$ cat config.mk
export PLATFORM = asap7
export DESIGN_NAME = fpu_fwd_scoreboard
export DESIGN_NICKNAME = d
export VERILOG_FILES = /design/src/rtl/fpu_pkg.sv /design/src/rtl/fpu_fwd_lookup.sv /design/src/rtl/fpu_fwd_scoreboard.sv
export SDC_FILE = /design/constraint.sdc
export NUM_CORES = 1
export LEC_CHECK = 0
export ABC_AREA = 1
export BUFFER_PORTS_ARGS = -buffer_cell BUFx2_ASAP7_75t_R
export CAP_MARGIN = 20
export CORE_MARGIN = 2
export CORE_UTILIZATION = 54
export CORNER = TC
export DETAILED_ROUTE_END_ITERATION = 10
export PLACE_DENSITY = 0.81
export SLEW_MARGIN = 5
export SYNTH_ARGS = -nofsm -noshare
export SYNTH_HDL_FRONTEND = slang
export SYNTH_SLANG_ARGS = --single-unit
export TNS_END_PERCENT = 20
$ cat constraint.sdc
# times in ps, capacitances in fF
create_clock -name clk -period 355 [get_ports clk]
set_input_delay 71 -clock clk [delete_from_list [all_inputs] [get_ports clk]]
set_output_delay 71 -clock clk [all_outputs]
set_load 2 [all_outputs]
$ cat src/rtl/fpu_pkg.sv
// Shared FPU definitions: default datapath widths and the in-flight slot record.
package fpu_pkg;

    localparam int FPU_WIDTH = 32;
    localparam int FPU_TAG_W = 5;

    typedef struct packed {
        logic                 valid;
        logic [FPU_TAG_W-1:0] tag;
        logic                 ready;
        logic [FPU_WIDTH-1:0] data;
    } fpu_slot_t;

endpackage

$ cat src/rtl/fpu_fwd_lookup.sv
// Single-operand priority match over the in-flight slots; the youngest
// (lowest-index) valid slot with a matching tag decides the operand.
module fpu_fwd_lookup #(
    parameter int WIDTH = 32,
    parameter int DEPTH = 4,
    parameter int TAG_W = 5
) (
    input  logic [TAG_W-1:0]       rd_tag,
    input  logic [WIDTH-1:0]       rf_data,
    input  logic [DEPTH-1:0]       slot_valid,
    input  logic [DEPTH-1:0]       slot_ready,
    input  logic [DEPTH*TAG_W-1:0] slot_tag,
    input  logic [DEPTH*WIDTH-1:0] slot_data,
    output logic [WIDTH-1:0]       src_data,
    output logic                   src_fwd,
    output logic                   pending
);

    // Scanning oldest to youngest lets the youngest match overwrite older ones.
    always_comb begin
        src_data = rf_data;
        src_fwd  = 1'b0;
        pending  = 1'b0;
        for (int k = DEPTH - 1; k >= 0; k--) begin
            if (slot_valid[k] && (slot_tag[k*TAG_W +: TAG_W] == rd_tag)) begin
                if (slot_ready[k]) begin
                    src_data = slot_data[k*WIDTH +: WIDTH];
                    src_fwd  = 1'b1;
                    pending  = 1'b0;
                end else begin
                    src_data = rf_data;
                    src_fwd  = 1'b0;
                    pending  = 1'b1;
                end
            end
        end
    end

endmodule

$ cat src/rtl/fpu_fwd_scoreboard.sv
// Operand-forwarding scoreboard for the FPU pipeline: shifting in-flight slots,
// per-operand forwarding, hazard detect and retire write-back.
// Optional FPU_FWD_HAZARD_CNT_EN adds a saturating 32-bit hazard cycle counter.
module fpu_fwd_scoreboard
    import fpu_pkg::*;
#(
    parameter int WIDTH  = FPU_WIDTH,
    parameter int DEPTH  = 4,
    parameter int NSRC   = 3,
    parameter int TAG_W  = FPU_TAG_W,
    parameter int SLOT_W = $clog2(DEPTH)
) (
    input  logic                  clk,
    input  logic                  rst_n,
    input  logic                  adv,
    input  logic                  flush,
    input  logic                  issue_valid,
    input  logic [TAG_W-1:0]      issue_tag,
    input  logic                  res_valid,
    input  logic [SLOT_W-1:0]     res_slot,
    input  logic [WIDTH-1:0]      res_data,
    input  logic [NSRC*TAG_W-1:0] rd_tag,
    input  logic [NSRC*WIDTH-1:0] rf_data,
    output logic [NSRC*WIDTH-1:0] src_data,
    output logic [NSRC-1:0]       src_fwd,
    output logic                  hazard,
    output logic                  retire_block,
    output logic                  wb_valid,
    output logic [TAG_W-1:0]      wb_tag,
    output logic [WIDTH-1:0]      wb_data,
    output logic                  err
`ifdef FPU_FWD_HAZARD_CNT_EN
    ,
    output logic [31:0]           hazard_cnt
`endif
);

    localparam int LAST = DEPTH - 1;

    fpu_slot_t slot_q [DEPTH];
    fpu_slot_t slot_w [DEPTH];
    fpu_slot_t slot_d [DEPTH];
    logic      err_q, err_d;

    logic [DEPTH-1:0]       wr_sel;
    logic [DEPTH-1:0]       slot_valid, slot_ready;
    logic [DEPTH*TAG_W-1:0] slot_tag;
    logic [DEPTH*WIDTH-1:0] slot_data;
    logic [NSRC-1:0]        pend;
    logic                   wr_ok, overrun;

    always_comb begin
        for (int k = 0; k < DEPTH; k++) begin
            wr_sel[k]                    = res_valid && (res_slot == SLOT_W'(k));
            slot_valid[k]                = slot_q[k].valid;
            slot_ready[k]                = slot_q[k].ready;
            slot_tag[k*TAG_W +: TAG_W]   = TAG_W'(slot_q[k].tag);
            slot_data[k*WIDTH +: WIDTH]  = WIDTH'(slot_q[k].data);
        end
    end

    // Result writes land on the pre-shift position so they travel with the entry.
    always_comb begin
        for (int k = 0; k < DEPTH; k++) begin
            slot_w[k] = slot_q[k];
            if (wr_sel[k] && slot_q[k].valid) begin
                slot_w[k].ready = 1'b1;
                slot_w[k].data  = FPU_WIDTH'(res_data);
            end
        end
    end

    assign wr_ok        = |(wr_sel & slot_valid);
    assign retire_block = slot_q[LAST].valid & ~slot_q[LAST].ready;
    assign overrun      = adv & slot_w[LAST].valid & ~slot_w[LAST].ready;
    assign wb_valid     = adv & slot_w[LAST].valid & slot_w[LAST].ready;
    assign wb_tag       = TAG_W'(slot_w[LAST].tag);
    assign wb_data      = WIDTH'(slot_w[LAST].data);
    assign err_d        = err_q | overrun | (res_valid & ~wr_ok);
    assign err          = err_q;

    always_comb begin
        for (int k = 0; k < DEPTH; k++) begin
            slot_d[k] = slot_w[k];
        end
        if (flush) begin
            for (int k = 0; k < DEPTH; k++) begin
                slot_d[k]       = slot_q[k];
                slot_d[k].valid = 1'b0;
                slot_d[k].ready = 1'b0;
            end
        end else if (adv) begin
            for (int k = 1; k < DEPTH; k++) begin
                slot_d[k] = slot_w[k-1];
            end
            slot_d[0].valid = issue_valid;
            slot_d[0].tag   = FPU_TAG_W'(issue_tag);
            slot_d[0].ready = 1'b0;
            slot_d[0].data  = '0;
        end
    end

    // Reset clears control state only; slot tag/data are don't-care while invalid.
    always_ff @(posedge clk) begin
        if (!rst_n) begin
            for (int k = 0; k < DEPTH; k++) begin
                slot_q[k].valid <= 1'b0;
                slot_q[k].ready <= 1'b0;
            end
            err_q <= 1'b0;
        end else begin
            slot_q <= slot_d;
            err_q  <= err_d;
        end
    end

    for (genvar i = 0; i < NSRC; i++) begin : g_src
        fpu_fwd_lookup #(
            .WIDTH (WIDTH),
            .DEPTH (DEPTH),
            .TAG_W (TAG_W)
        ) u_lookup (
            .rd_tag     (rd_tag[i*TAG_W +: TAG_W]),
            .rf_data    (rf_data[i*WIDTH +: WIDTH]),
            .slot_valid (slot_valid),
            .slot_ready (slot_ready),
            .slot_tag   (slot_tag),
            .slot_data  (slot_data),
            .src_data   (src_data[i*WIDTH +: WIDTH]),
            .src_fwd    (src_fwd[i]),
            .pending    (pend[i])
        );
    end

    assign hazard = |pend;

`ifdef FPU_FWD_HAZARD_CNT_EN
    logic [31:0] hcnt_q, hcnt_d;

    assign hcnt_d = (hazard && (hcnt_q != '1)) ? hcnt_q + 32'd1 : hcnt_q;

    always_ff @(posedge clk) begin
        if (!rst_n) begin
            hcnt_q <= '0;
        end else begin
            hcnt_q <= hcnt_d;
        end
    end

    assign hazard_cnt = hcnt_q;
`endif

endmodule

* After elaboration in Yosys (flattened, before gate mapping)
Cells that the tools add are included.
Storage, ports and cells: register bits after elaboration 157, latch bits 0, bits in writable memories 0, bits in read-only memories 0, input port bits 156, output and inout bits 140, word-level logic and storage cells 133, memories kept 0
Cells by class: $add $sub $neg 0, multiply operators 0, div/mod/pow operators 0, order comparisons 0, equal/unequal tests 15, shift-type cells 0, mux-type cells 61, bitwise operators 13, reduce and logical (&&, ||, !) cells 27
Operators by type and width (number):
- 32-bit 2-to-1 mux | 24
- 33-bit 2-to-1 mux | 4
- 111-bit 2-to-1 mux | 1
- 5-bit == test | 12
- 1-bit 2-to-1 mux | 32
- 1-bit logical AND | 20
- 3-bit OR reduction | 2
- 1-bit AND | 5
- 1-bit inverter | 5
- 4-bit AND | 1
- 2-bit == test, second input constant | 2
- 4-bit OR reduction | 1
- 3-bit AND reduction | 1
- 2-bit by 1-bit == test with 1-bit output, second input constant | 1
- 2-bit zero test | 1
- 1-bit OR | 2
- 2-bit AND reduction | 1
- 2-bit OR reduction | 1

* Longest topological paths before layout
Gate-level depths: netlist of run 1.
word-level depth 8, depth in mapped cells 11, depth with buffers taken out 9

* Cells and area by module
A second synthesis of run 1 with hierarchy kept.
Unflattened totals: cell total of the unflattened synthesis 3136, area total of the unflattened synthesis 326.665 um^2
Modules (own cells, without submodules):
- fpu_fwd_lookup | times used 3, cells an instance 589, area each 56.891 um^2, seq. area each 0.000 um^2
- fpu_fwd_scoreboard | times used 1, cells an instance 1369, area each 155.991 um^2, seq. area each 45.781 um^2

* Worst setup path before layout of run 1
OpenSTA, ideal clock, no wires.
path kind input port to output port, from input port rd_tag[8], to output port src_fwd[1], data arrival time 282.9 ps, data required time 284.0 ps, slack 1.1 ps, stages on the path 11, buffers on the path 3, cells stage by stage BUFx6f > XNOR2x1 > NOR2x2 > NAND2x2 > NOR2x2 > NAND2x2 > BUFx6f > OAI21x1 > AOI21x1 > OAI21x1 > BUFx2
Between the ends: cells in the longest elaborated chain, start to end 6, elaborated cells on any way between the ends 12, classes of those cells 4 x eq/ne; 4 x mux; 4 x reduce/logical
RTL lines:
- from (decl) | RTL line fpu_fwd_scoreboard.sv:22 | input logic [NSRC*TAG_W-1:0] rd_tag,
- 5-bit == test | RTL line fpu_fwd_lookup.sv:25 | if (slot_valid[k] && (slot_tag[k*TAG_W +: TAG_W] == rd_tag)) begin
- 1-bit logical AND | RTL line fpu_fwd_lookup.sv:25
- 1-bit 2-to-1 mux (3 in series) | RTL line fpu_fwd_lookup.sv:25
- 1-bit 2-to-1 mux (*) | RTL line fpu_fwd_lookup.sv:25
- to (decl) | RTL line fpu_fwd_scoreboard.sv:25 | output logic [NSRC-1:0] src_fwd,
Mark *: on every way between the ends. The rest lies on a longest branch, timed or not.

* Worst setup path in the final report of run 1
from register slot_q (netlist bit wb_tag[3]), to output port src_data[61]
Between the ends: cells in the longest elaborated chain, start to end 6
RTL lines:
- from (decl) | RTL line fpu_fwd_scoreboard.sv:40 | fpu_slot_t slot_q [DEPTH];
- from (signal assigned) | RTL line fpu_fwd_scoreboard.sv:112 | slot_q <= slot_d;
- 5-bit == test | RTL line fpu_fwd_lookup.sv:25
- 1-bit logical AND | RTL line fpu_fwd_lookup.sv:25
- 32-bit 2-to-1 mux (4 in series) | RTL line fpu_fwd_lookup.sv:25
- to (decl) | RTL line fpu_fwd_scoreboard.sv:24 | output logic [NSRC*WIDTH-1:0] src_data,
No other way between the ends.

==> results.md, run 1 <==
- Vias in the first global route: 20,750
- CP max-delay cell: DFFHQNx1
- Hold Crit Class: input port to flip-flop
- Yosys cell types: 39
- Hold buffer count at cts: 0
- Critical Path RT: ~280 ps
- First-pass GRT wire length: about 12,000 um
- Sink Count: about 160
- Hold Vio Cnt, Final: 0
- Startpoint type of the worst setup path: flip-flop
- Post-layout util: about two thirds
- Worst setup margin: -118.9 ps
- Drc violations: 0
- Drt first pass iters: 4
- Final Skew: ~8.0 ps
- Core Area: between 400 and 500 sq um
- Worst-Skew Late Latency: around 83 ps
- Fin nets: 2,671
- Status: finished, violations left
- Setup violators final: approximately 130
- Synthesized area: about 250 sq um
- Synthesis-stage register bit count: roughly 160
- Vias: approximately 24,000
- Final worst path period need: around 470 ps
- Diodes inserted: 0
- CTS Root Cell: BUFx8
- Synth top cells by count: AO21x1 (391), NOR2x1 (371), AOI21x1 (264)
- Largest fanout on the critical path: 6
- Clock share of power: a little under a third
- Relative slew slack: between 30% and 40%
- Port bufs: 295
- Peak Freq: 2.110 GHz
- RD Place Congestion: between 0.6 and 0.7
- PD cells: 7464 nW/um^2
- DRT Wirelength: about 8300 um
- Syn avg cell area: 0.1105 sq um
- ANT nets after route: 0
- Synthesized Nets: approximately 2,400
- Total of max-cap violations: 0
- Crit path max-delay family: buffers and inverters
- Largest net degree at the start of global routing: 83
- WL M3: 3994 um
- Ys flop type: DFFHQNx1
- # rows: just under 80
- Kind of critical path: flip-flop to output pin
- Logic pwr share: between 30% and 40%
- DP HPWL: 5771 um
- Die X: 25.45 um
- Routed length per instance: just over 3 um
- I/O Pins: 296
- Grt ovf: 0
- Layout area overhead: 17.49%
- Synthesized instance count: between 2,000 and 2,500
- Layout cell share with drive strength beyond 1: around a third
- Share of the yosys chip area belonging to registers: 18.43%
- CP peak stage delay: a little under 70 ps
- Pre-CTS setup slack: -46.55 ps
- Clk slew on worst S/H paths: about 16 ps
- Sw Pwr: approximately 0.7 mW
- Tot Pwr: roughly 2.2 mW
- Sequential share of power: between 30 and 40%
- Initial drt markers: between 600 and 700
- CP endpoint kind: output pin
- CP bufs+invs: 4
- Max Slew Vio Count: 0
- VDD IR max: between 4 and 5 mV
- Num CTS Buffers: 17
- # fillers: 2,186
- M4 Routed Length: 1518 um
- CTS HTree Levels: 4
- Synthesis Warnings: 1
- Cell taking the most area after synthesis: DFFHQNx1
- Net Sw Frac: 32.23%
- Top post-synthesis cells by area: DFFHQNx1 (18%), AO21x1 (14%), NOR2x1 (13%)
- Synth top area share: ~18%
- Period utilisation layout: 133.5%
- P_leak: 314.1 nW
- Internal power component: 1.476 mW
- Failing checks: negative setup slack
- Unrepaired setup endpoints after global routing: yes
- FFs w/ async S/R, synth: 0%
- M2 wire length: ~2300 um
- GRT Resource Usage Total: ~14%
- Initial Util: a little under three fifths
- Arrival @ worst endpoint: 403 ps
- Worst-Margin Slew: 197.5 ps
- Critical-path cell list: BUFx3 -> XNOR2x1 -> NOR2x2 -> NAND2x2 -> NOR2x2 -> NAND2x2 -> BUFx6f -> BUFx12f -> NOR2x1 -> OAI21x1 -> AOI21x1 -> BUFx3
- Setup_tns: -12,714 ps
- CTS max path bufs: 2
- CTS tree: built
- Hold WS: between 8 and 9 ps
- Vias/cell: between 8 and 9
- Total die area: about 650 sq um
- Count leader, synth: AO21x1
- Die H: about 25 um
[repair_timing]
| item | in CTS | in global routing |
|---|---|---|
| pin swaps | 45 | 44 |
| cloned | 13 | 5 |
| setup buffers | 19 | 12 |
| endpoints found under the setup margin | 133 | 133 |
| gates resized for setup | 149 | 58 |
[stage by stage]
stage	cell area, sq um	cells
3_3_place_gp	272.0	2603
5_1_grt	291.8	2684
6_report	291.8	2684
2_1_floorplan	248.4	2247
4_1_cts	288.0	2667
3_5_place_dp	272.0	2603
[area by class of cell]
class / instances / area (sq um) / share of cell area [%]
Multi-Input combinational cell: 1657 / 174.0 / 59.63
Timing Repair Buffer: 500 / 50.80 / 17.41
Sequential cell: 157 / 45.87 / 15.72
Inverter: 181 / 8.194 / 2.808
Clock buffer: 22 / 6.619 / 2.269
Tap cell: 156 / 4.549 / 1.559
Clock inverter: 10 / 1.691 / 0.5796
Timing Repair inverter: 1 / 0.08748 / 0.02998
[cells by family (layout without fill, tap and decap cells)]
family,count (synthesis),count (layout),synth area share [%]
DFF,157,157,18.43
xor gates and xnor gates,59,59,3.839
buffers and inverters,433,714,11.78
and+or+nand+nor,504,504,18.42
AOI/OAI and AO/OA,1094,1094,47.53
[path summary, 6_finish.rpt]
path,cells after the start,slack [ps],from,to
hold reg to reg,2,66,slot_q[151],slot_q[112]
setup reg to reg,7,28,slot_q[116],slot_data[84]
setup / recovery,12,-119,wb_tag[3],src_data[61]
hold / removal,2,8,issue_tag[4],slot_q[154]
[state kept, by name, summed over array words and instances (netlist names)]
name       flops
slot_data    128
slot_q        23
wb_tag         5
err            1
[routing by layer]
| layer | GRT usage (%) | up-vias | share of wire, % |
|---|---|---|---|
| M6 | 0 | 8 | 0.036 |
| M2 | 30.16 | 12290 | 28 |
| M4 | 5.715 | 392 | 18 |
| M7 | 0 | - | 0.11 |
| M5 | 5.260 | 18 | 5.3 |
| M1 | - | 8302 | - |
| M3 | 29.09 | 2503 | 48 |
[cell usage in the layout (no fill, tap or decap), types with 76 or more instances in the layout]
| cell | netlist | final |
|---|---|---|
| OA211x2 | 96 | 96 |
| NOR2x1 | 371 | 366 |
| BUFx6f | 19 | 76 |
| DFFHQNx1 | 157 | 153 |
| AO221x1 | 77 | 77 |
| INVx1 | 175 | 171 |
| OAI21x1 | 112 | 112 |
| AO21x1 | 391 | 391 |
| BUFx3 | 30 | 195 |
| BUFx2 | 180 | 192 |
| AOI21x1 | 264 | 264 |
[power groups by stage]
stage          Combinational (mW)  Clock (mW)  Sequential [mW]
2_1_floorplan               0.552           0            0.761
3_3_place_gp                0.656           0            0.795
3_5_place_dp                0.668           0            0.795
4_1_cts                     0.689       0.679            0.780
5_1_grt                     0.740       0.697            0.787
6_report                    0.714       0.682            0.783
Power figures use the tool's default switching activity.
==> inputs of run 2 (changes only) <==
--- a/config.mk
+++ b/config.mk
@@ -9,10 +9,10 @@
 export BUFFER_PORTS_ARGS = -buffer_cell BUFx2_ASAP7_75t_R
 export CAP_MARGIN = 20
 export CORE_MARGIN = 2
-export CORE_UTILIZATION = 54
+export CORE_UTILIZATION = 35
 export CORNER = TC
+export CTS_CLUSTER_SIZE = 16
 export DETAILED_ROUTE_END_ITERATION = 10
-export PLACE_DENSITY = 0.81
 export SLEW_MARGIN = 5
 export SYNTH_ARGS = -nofsm -noshare
 export SYNTH_HDL_FRONTEND = slang
==> constraint.sdc (replaced) <==
# times in ps, capacitances in fF
create_clock -name clk -period 520 [get_ports clk]
set_input_delay 104 -clock clk [delete_from_list [all_inputs] [get_ports clk]]
set_output_delay 104 -clock clk [all_outputs]
set_load 2 [all_outputs]
==> run 2 against run 1 <==
Net effect: the flow still finishes with violations (negative setup slack); cell count shrank 0.56%; sequential power shrank 31%; clock skew grew 5.2 ps.
==> results.md, run 2 (synthesized netlist as in run 1, its figures left out) <==
- Final Skew: 13.26 ps (+5.231 ps)
- CTS HTree Levels: 4 (unchanged)
- Largest fanout on the critical path: 32 (+26)
- Grt ovf: 0 (unchanged)
- CTS tree: built
- Period utilisation layout: 102.6%
- Sink Count: 157 (unchanged)
- Total die area: 938.7 sq um (+45%)
- WHS Path Cells: 2 (unchanged)
- Arrival @ worst endpoint: 429 ps (+26 ps)
- Max reg flops: 128 (unchanged)
- Critical Path RT: 416 ps (+132 ps)
- CP endpoint kind: output pin
- Drc violations: 0 (unchanged)
- Drt first pass iters: 4 (unchanged)
- Total of max-cap violations: 0 (unchanged)
- Peak Freq: ~1.9 GHz
- # rows: 98 (+26%)
- Worst-Skew Late Latency: 89 ps (+5 ps)
- VDD IR max: 2.462 mV (-40%)
- Hold buffer count at cts: 0 (unchanged)
- Layout cell share with drive strength beyond 1: 30.71% (-2.6 points)
- GRT Resource Usage Total: 10.03% (-4.4 points)
- Placed cell count: 2,596 (-0.27%)
- # fillers: 3,509 (+61%)
- P_leak: 276.2 nW (-12%)
- Fin nets: 2,566 (-3.9%)
- R2R Setup Slk: 195 ps (+166 ps)
- Most frequent cells in the layout: AO21x1 (391), NOR2x1 (364), AOI21x1 (264)
- CTS max path bufs: 2 (unchanged)
- R2R Path End: slot_data[87]
- Core Area: 703.0 sq um (+56%)
- Initial Util: 35.33% (-20 points)
- Hold WS: 40.43 ps (+31.94 ps)
- Setup violators final: 15 (-89%)
- Failing checks: negative setup slack
- Initial drt markers: 486 (-20%)
- Relative slew slack: 17.05% (-21 points)
- Hold Vio Cnt, Final: 0 (unchanged)
- Num CTS Buffers: 17 (unchanged)
- Die H: 30.64 um (+20%)
- CTS Root Cell: BUFx8
- Worst r2r path cells: 6 (-1)
- Hold Crit Class: input port to flip-flop
- DP HPWL: 5989 um (+3.8%)
- Startpoint type of the worst setup path: flip-flop
- Layout area overhead: 12.48%
- Worst setup margin: -13.39 ps (+105.5 ps)
- Commonest non-fill, non-tap cell in the layout: AO21x1
- First-pass GRT wire length: 11,790 um (-0.57%)
- RD Place Congestion: 0.5663 (-6.3%)
- Diodes inserted: 0 (unchanged)
- Die X: 30.64 um (+20%)
- Final worst path period need: roughly 530 ps
- Largest net degree at the start of global routing: 118 (+42%)
- ANT nets after route: 0 (unchanged)
- Status: finished, violations left
- Hold Crit Endpoint: err
- Vias: 22,130 (-5.9%)
- DRT Wirelength: 8291 um (-0.11%)
- Max Slew Vio Count: 0 (unchanged)
- Pre-CTS setup slack: 25.09 ps (+71.64 ps)
- Kind of critical path: flip-flop to output pin
- Unrepaired setup endpoints after global routing: yes
- PD cells: 5360 nW/um^2 (-28%)
- Vias in the first global route: 19,720 (-5.0%)
- Clk slew on worst S/H paths: 13 ps (-2 ps)
- Vias/cell: 8.290 (-5.4%)
- Worst-Margin Slew: 265.4 ps (+67.94 ps)
- Routed length per instance: 3.106 um (+0.45%)
- Hold Crit Start: rst_n
- RR Startpoint: slot_q[77]
- Layout Cells excl Fill: 2,669 (-0.56%)
- I/O Pins: 296 (unchanged)
- Port bufs: 295 (unchanged)
-- run 2: cell count changes in the layout (fill, tap and decap cells not counted), moves of 3 or more --
cell and change:
INVx6 -3, BUFx3 -105, BUFx12f -14, DFFHQNx2 +9
DFFHQNx1 -9, BUFx2 +71, BUFx6f -54, BUFx24 +4
-- run 2: worst max-delay path by stage --
stage                   endpoint  slack, ps         from  cells past startpoint
detailed placement  src_data[79]         25   rd_tag[14]                     10
global route        src_data[45]        -25  slot_q[113]                      9
global placement    src_data[81]         29   rd_tag[14]                     10
finish              src_data[45]        -13  slot_q[113]                      9
floorplan             src_fwd[1]        100    rd_tag[8]                     11
CTS                 src_data[82]         -3    wb_tag[3]                      9
-- run 2: power breakdown --
part	switching [mW]	internal, mW
logic	0.202	0.252
registers	0.0846	0.455
clock network	0.167	0.337
-- run 2: layer usage --
| layer | up-vias | track usage, % | wire (um) | share of wire (%) |
|---|---|---|---|---|
| M7 | - | 0 | 0 | 0 |
| M6 | 0 | 0 | 0 | 0 |
| M5 | 0 | 3.030 | 371 | 4.5 |
| M4 | 222 | 3.654 | 997 | 12 |
| M3 | 1710 | 20.25 | 4002 | 48 |
| M2 | 12100 | 21.91 | 2920 | 35 |
| M1 | 8092 | - | - | - |
-- run 2: stage by stage --
stage	total power, mW	TNS (ps)	utilization (%)	cell area, sq um
floorplan	0.8969	0	-	248.4
finish	1.497	-88.00	39.74	279.4
CTS	1.480	-16.85	38.83	272.9
detailed placement	0.9792	0	37.58	264.2
global placement	0.9738	0	37.58	264.2
global route	1.538	-446.1	39.74	279.4
-- run 2: area by class of cell --
cell class | instances | area [sq um] | share of cell area (%)
multi-input cells | 1657 | 174.0 | 62.27
inverters | 181 | 8.121 | 2.907
repair buffers | 396 | 35.65 | 12.76
flip-flops and latches | 157 | 46.00 | 16.47
clock buffers | 30 | 8.238 | 2.949
clock inverters | 2 | 0.2187 | 0.07829
well taps | 246 | 7.173 | 2.568
-- run 2: critical path, stage by stage (launching register included) --
cell      delay (ps)
DFFHQNx2          79
AND2x4            33
OR4x1             43
NOR3x2            22
BUFx3             24
BUFx24            25
AOI21x1           28
OAI21x1           14
AOI21x1           12
BUFx3             22
-- run 2: repair_timing --
| item | CTS | global route |
|---|---|---|
| setup buffers | 1 | 35 |
| endpoints found under the setup margin | 29 | 82 |
| pin swaps | 4 | 57 |
| endpoints found under the hold margin | 0 | 0 |
| resized for setup | 9 | 85 |
| gates cloned | 0 | 5 |
==> inputs of run 3 (changes only) <==
--- a/config.mk
+++ b/config.mk
@@ -8,6 +8,7 @@
 export ABC_AREA = 1
 export BUFFER_PORTS_ARGS = -buffer_cell BUFx2_ASAP7_75t_R
 export CAP_MARGIN = 20
+export CORE_ASPECT_RATIO = 0.75
 export CORE_MARGIN = 2
 export CORE_UTILIZATION = 35
 export CORNER = TC
==> run 3 against run 2 <==
Net effect: the flow now finishes without violations; combinational power about the same; clock-buffer cell count decreased by 6; sequential power increased by 1%; global-route usage increased by 0.50 points; clock power fell by 5.8%; critical path type unchanged; critical endpoint is now src_data[33].
==> results.md, run 3 (synthesized netlist as in run 1, its figures left out) <==
- Most frequent CP cell: BUFx3
- Relative slew slack: 21.28% (+4.2 points)
- CTS HTree Levels: 4 (unchanged)
- RD Place Congestion: 0.5916 (+4.5%)
- Worst r2r path cells: 6 (unchanged)
- Crit path launch: slot_q[73]
- Multi-input gate area: 174.5 sq um (+0.31%)
- Commonest non-fill, non-tap cell in the layout: AO21x1
- Worst setup margin: 5.766 ps (+19.16 ps)
- Total die area: 940.9 sq um (+0.23%)
- Vias in the first global route: 19,900 (+0.93%)
- Routed length per instance: 3.363 um (+8.3%)
- DRT Wirelength: 8835 um (+6.6%)
- Critical-path cell list: BUFx3 -> XOR2x2 -> AND3x4 -> AND2x4 -> BUFx10 -> AO21x1 -> OAI21x1 -> AOI21x1 -> BUFx3
- Initial drt markers: 497 (+2.3%)
- Hold Vio Cnt, Final: 0 (unchanged)
- Core Area: 695.6 sq um (-1.0%)
- Arrival @ worst endpoint: 410 ps (-19 ps)
- Hold Crit Class: input port to flip-flop
- Worst-Margin Slew: 251.9 ps (-13.55 ps)
- Grt ovf: 0 (unchanged)
- RR Startpoint: slot_q[77]
- Max Slew Vio Count: 0 (unchanged)
- Drc violations: 0 (unchanged)
- Final Skew: 7.336 ps (-5.919 ps)
- Hold WS: 40.23 ps (-0.1994 ps)
- Layout area overhead: 11.66%
- Placed cell count: 2,555 (-1.6%)
- Status: completed
- # fillers: 3,450 (-1.7%)
- CTS Root Cell: BUFx8
- Drt first pass iters: 4 (unchanged)
- Vias: 22,730 (+2.7%)
- Peak Freq: 1.945 GHz (+3.7%)
- Hold Crit Endpoint: slot_q[153]
- Diodes inserted: 0 (unchanged)
- First-pass GRT wire length: 12,180 um (+3.3%)
- Port bufs: 295 (unchanged)
- Most frequent cells in the layout: AO21x1 (391), NOR2x1 (356), BUFx2 (273)
- Setup violators final: 0 (-15)
- Worst-Skew Late Latency: 84 ps (-5 ps)
- Vias/cell: 8.654 (+4.4%)
- Initial Util: 35.70% (+0.37 points)
- Setup_tns: 0 ps (+88.00 ps)
- Hold Crit Start: issue_tag[3]
- R2R Path End: slot_data[98]
- Critical Path RT: 416 ps (about the same)
- Post-layout util: 39.87% (+0.13 points)
- Startpoint type of the worst setup path: flip-flop
- PD cells: 5310 nW/um^2 (-0.92%)
- Period utilisation layout: 98.89% (-3.7 points)
- Register area: 46.00 sq um (unchanged)
- Unrepaired setup endpoints after global routing: yes
- Fin nets: 2,559 (-0.27%)
- CTS max path bufs: 2 (unchanged)
- CP endpoint kind: output pin
- ANT nets after route: 0 (unchanged)
- R2R Setup Slk: 201 ps (+6 ps)
- P_leak: 272.8 nW (-1.2%)
- Layout Cells excl Fill: 2,627 (-1.6%)
- Max reg flops: 128 (unchanged)
- Clk slew on worst S/H paths: 13 ps (about the same)
- WHS Path Cells: 2 (unchanged)
- Die X: 34.76 um (+13%)
- Die H: 27.07 um (-12%)
- DP HPWL: 6168 um (+3.0%)
- CTS tree: built
- Largest net degree at the start of global routing: 109 (-7.6%)
- Layout cell share with drive strength beyond 1: 30.92% (+0.21 points)
- Total of max-cap violations: 0 (unchanged)
- VDD IR max: 2.429 mV (-1.3%)
- Final worst path period need: 514.2 ps (-19.16 ps)
- Kind of critical path: flip-flop to output pin
- Sink Count: 157 (unchanged)
- I/O Pins: 296 (unchanged)
- # rows: 84 (-14%)
- Pre-CTS setup slack: 22.95 ps (-2.138 ps)
- Num CTS Buffers: 17 (unchanged)
- CP max-delay cell: DFFHQNx2
- Largest fanout on the critical path: 24 (-25%)
- CP peak stage delay: 73 ps (-6 ps)
- GRT Resource Usage Total: 10.53% (+0.50 points)
==> run 3: worst max-delay path by stage <==
stage	endpoint	slack, ps	cells past startpoint
finish	src_data[33]	6	9
global placement	src_data[95]	20	11
global route	src_data[54]	-7	12
CTS	src_data[68]	0.4	9
floorplan	src_fwd[1]	100	11
detailed placement	src_data[95]	23	11
==> run 3: metrics by stage <==
stage	cell area, sq um	total power, mW
2_1_floorplan	248.4	0.8969
3_3_place_gp	262.0	0.9789
3_5_place_dp	262.0	0.9841
4_1_cts	271.1	1.462
5_1_grt	277.3	1.511
6_report	277.3	1.473
==> run 3: cell type report <==
| type | instances | share of cell area, % |
|---|---|---|
| tap | 211 | 2.219 |
| multi-input combinational | 1657 | 62.92 |
| clock buffer | 24 | 2.555 |
| sequential | 157 | 16.59 |
| clock inverter | 8 | 0.3470 |
| timing repair buffer | 389 | 12.43 |
| inverter | 181 | 2.939 |
==> run 3: report_power, final <==
| group | internal [mW] | switching, mW |
|---|---|---|
| Clock | 0.299 | 0.177 |
| Sequential | 0.455 | 0.0900 |
| Combinational | 0.249 | 0.204 |
==> run 3: timing repair <==
action                     CTS  global route
hold buffers                 0             0
setup endpoints to repair   56            90
resized for setup           15            82
pin swaps                    7            40
gates cloned                 0             7
setup buffers                8            25
==> run 3: per-layer routing <==
metal | track usage [%] | vias up | routed length [um]
M6 | 0 | 0 | 0
M7 | 0 | - | 0
M1 | - | 8076 | -
M5 | 3.798 | 4 | 452
M3 | 20.88 | 1895 | 4223
M4 | 3.742 | 308 | 1109
M2 | 22.81 | 12450 | 3050
==> run 3: worst max-delay path: cells and delay by family, from the launching register on <==
| family | cells | cell delay, ps |
|---|---|---|
| buf+inv | 3 | 81 |
| flops | 1 | 73 |
| simple gates | 2 | 58 |
| compound gates | 3 | 57 |
| xor+xnor | 1 | 32 |
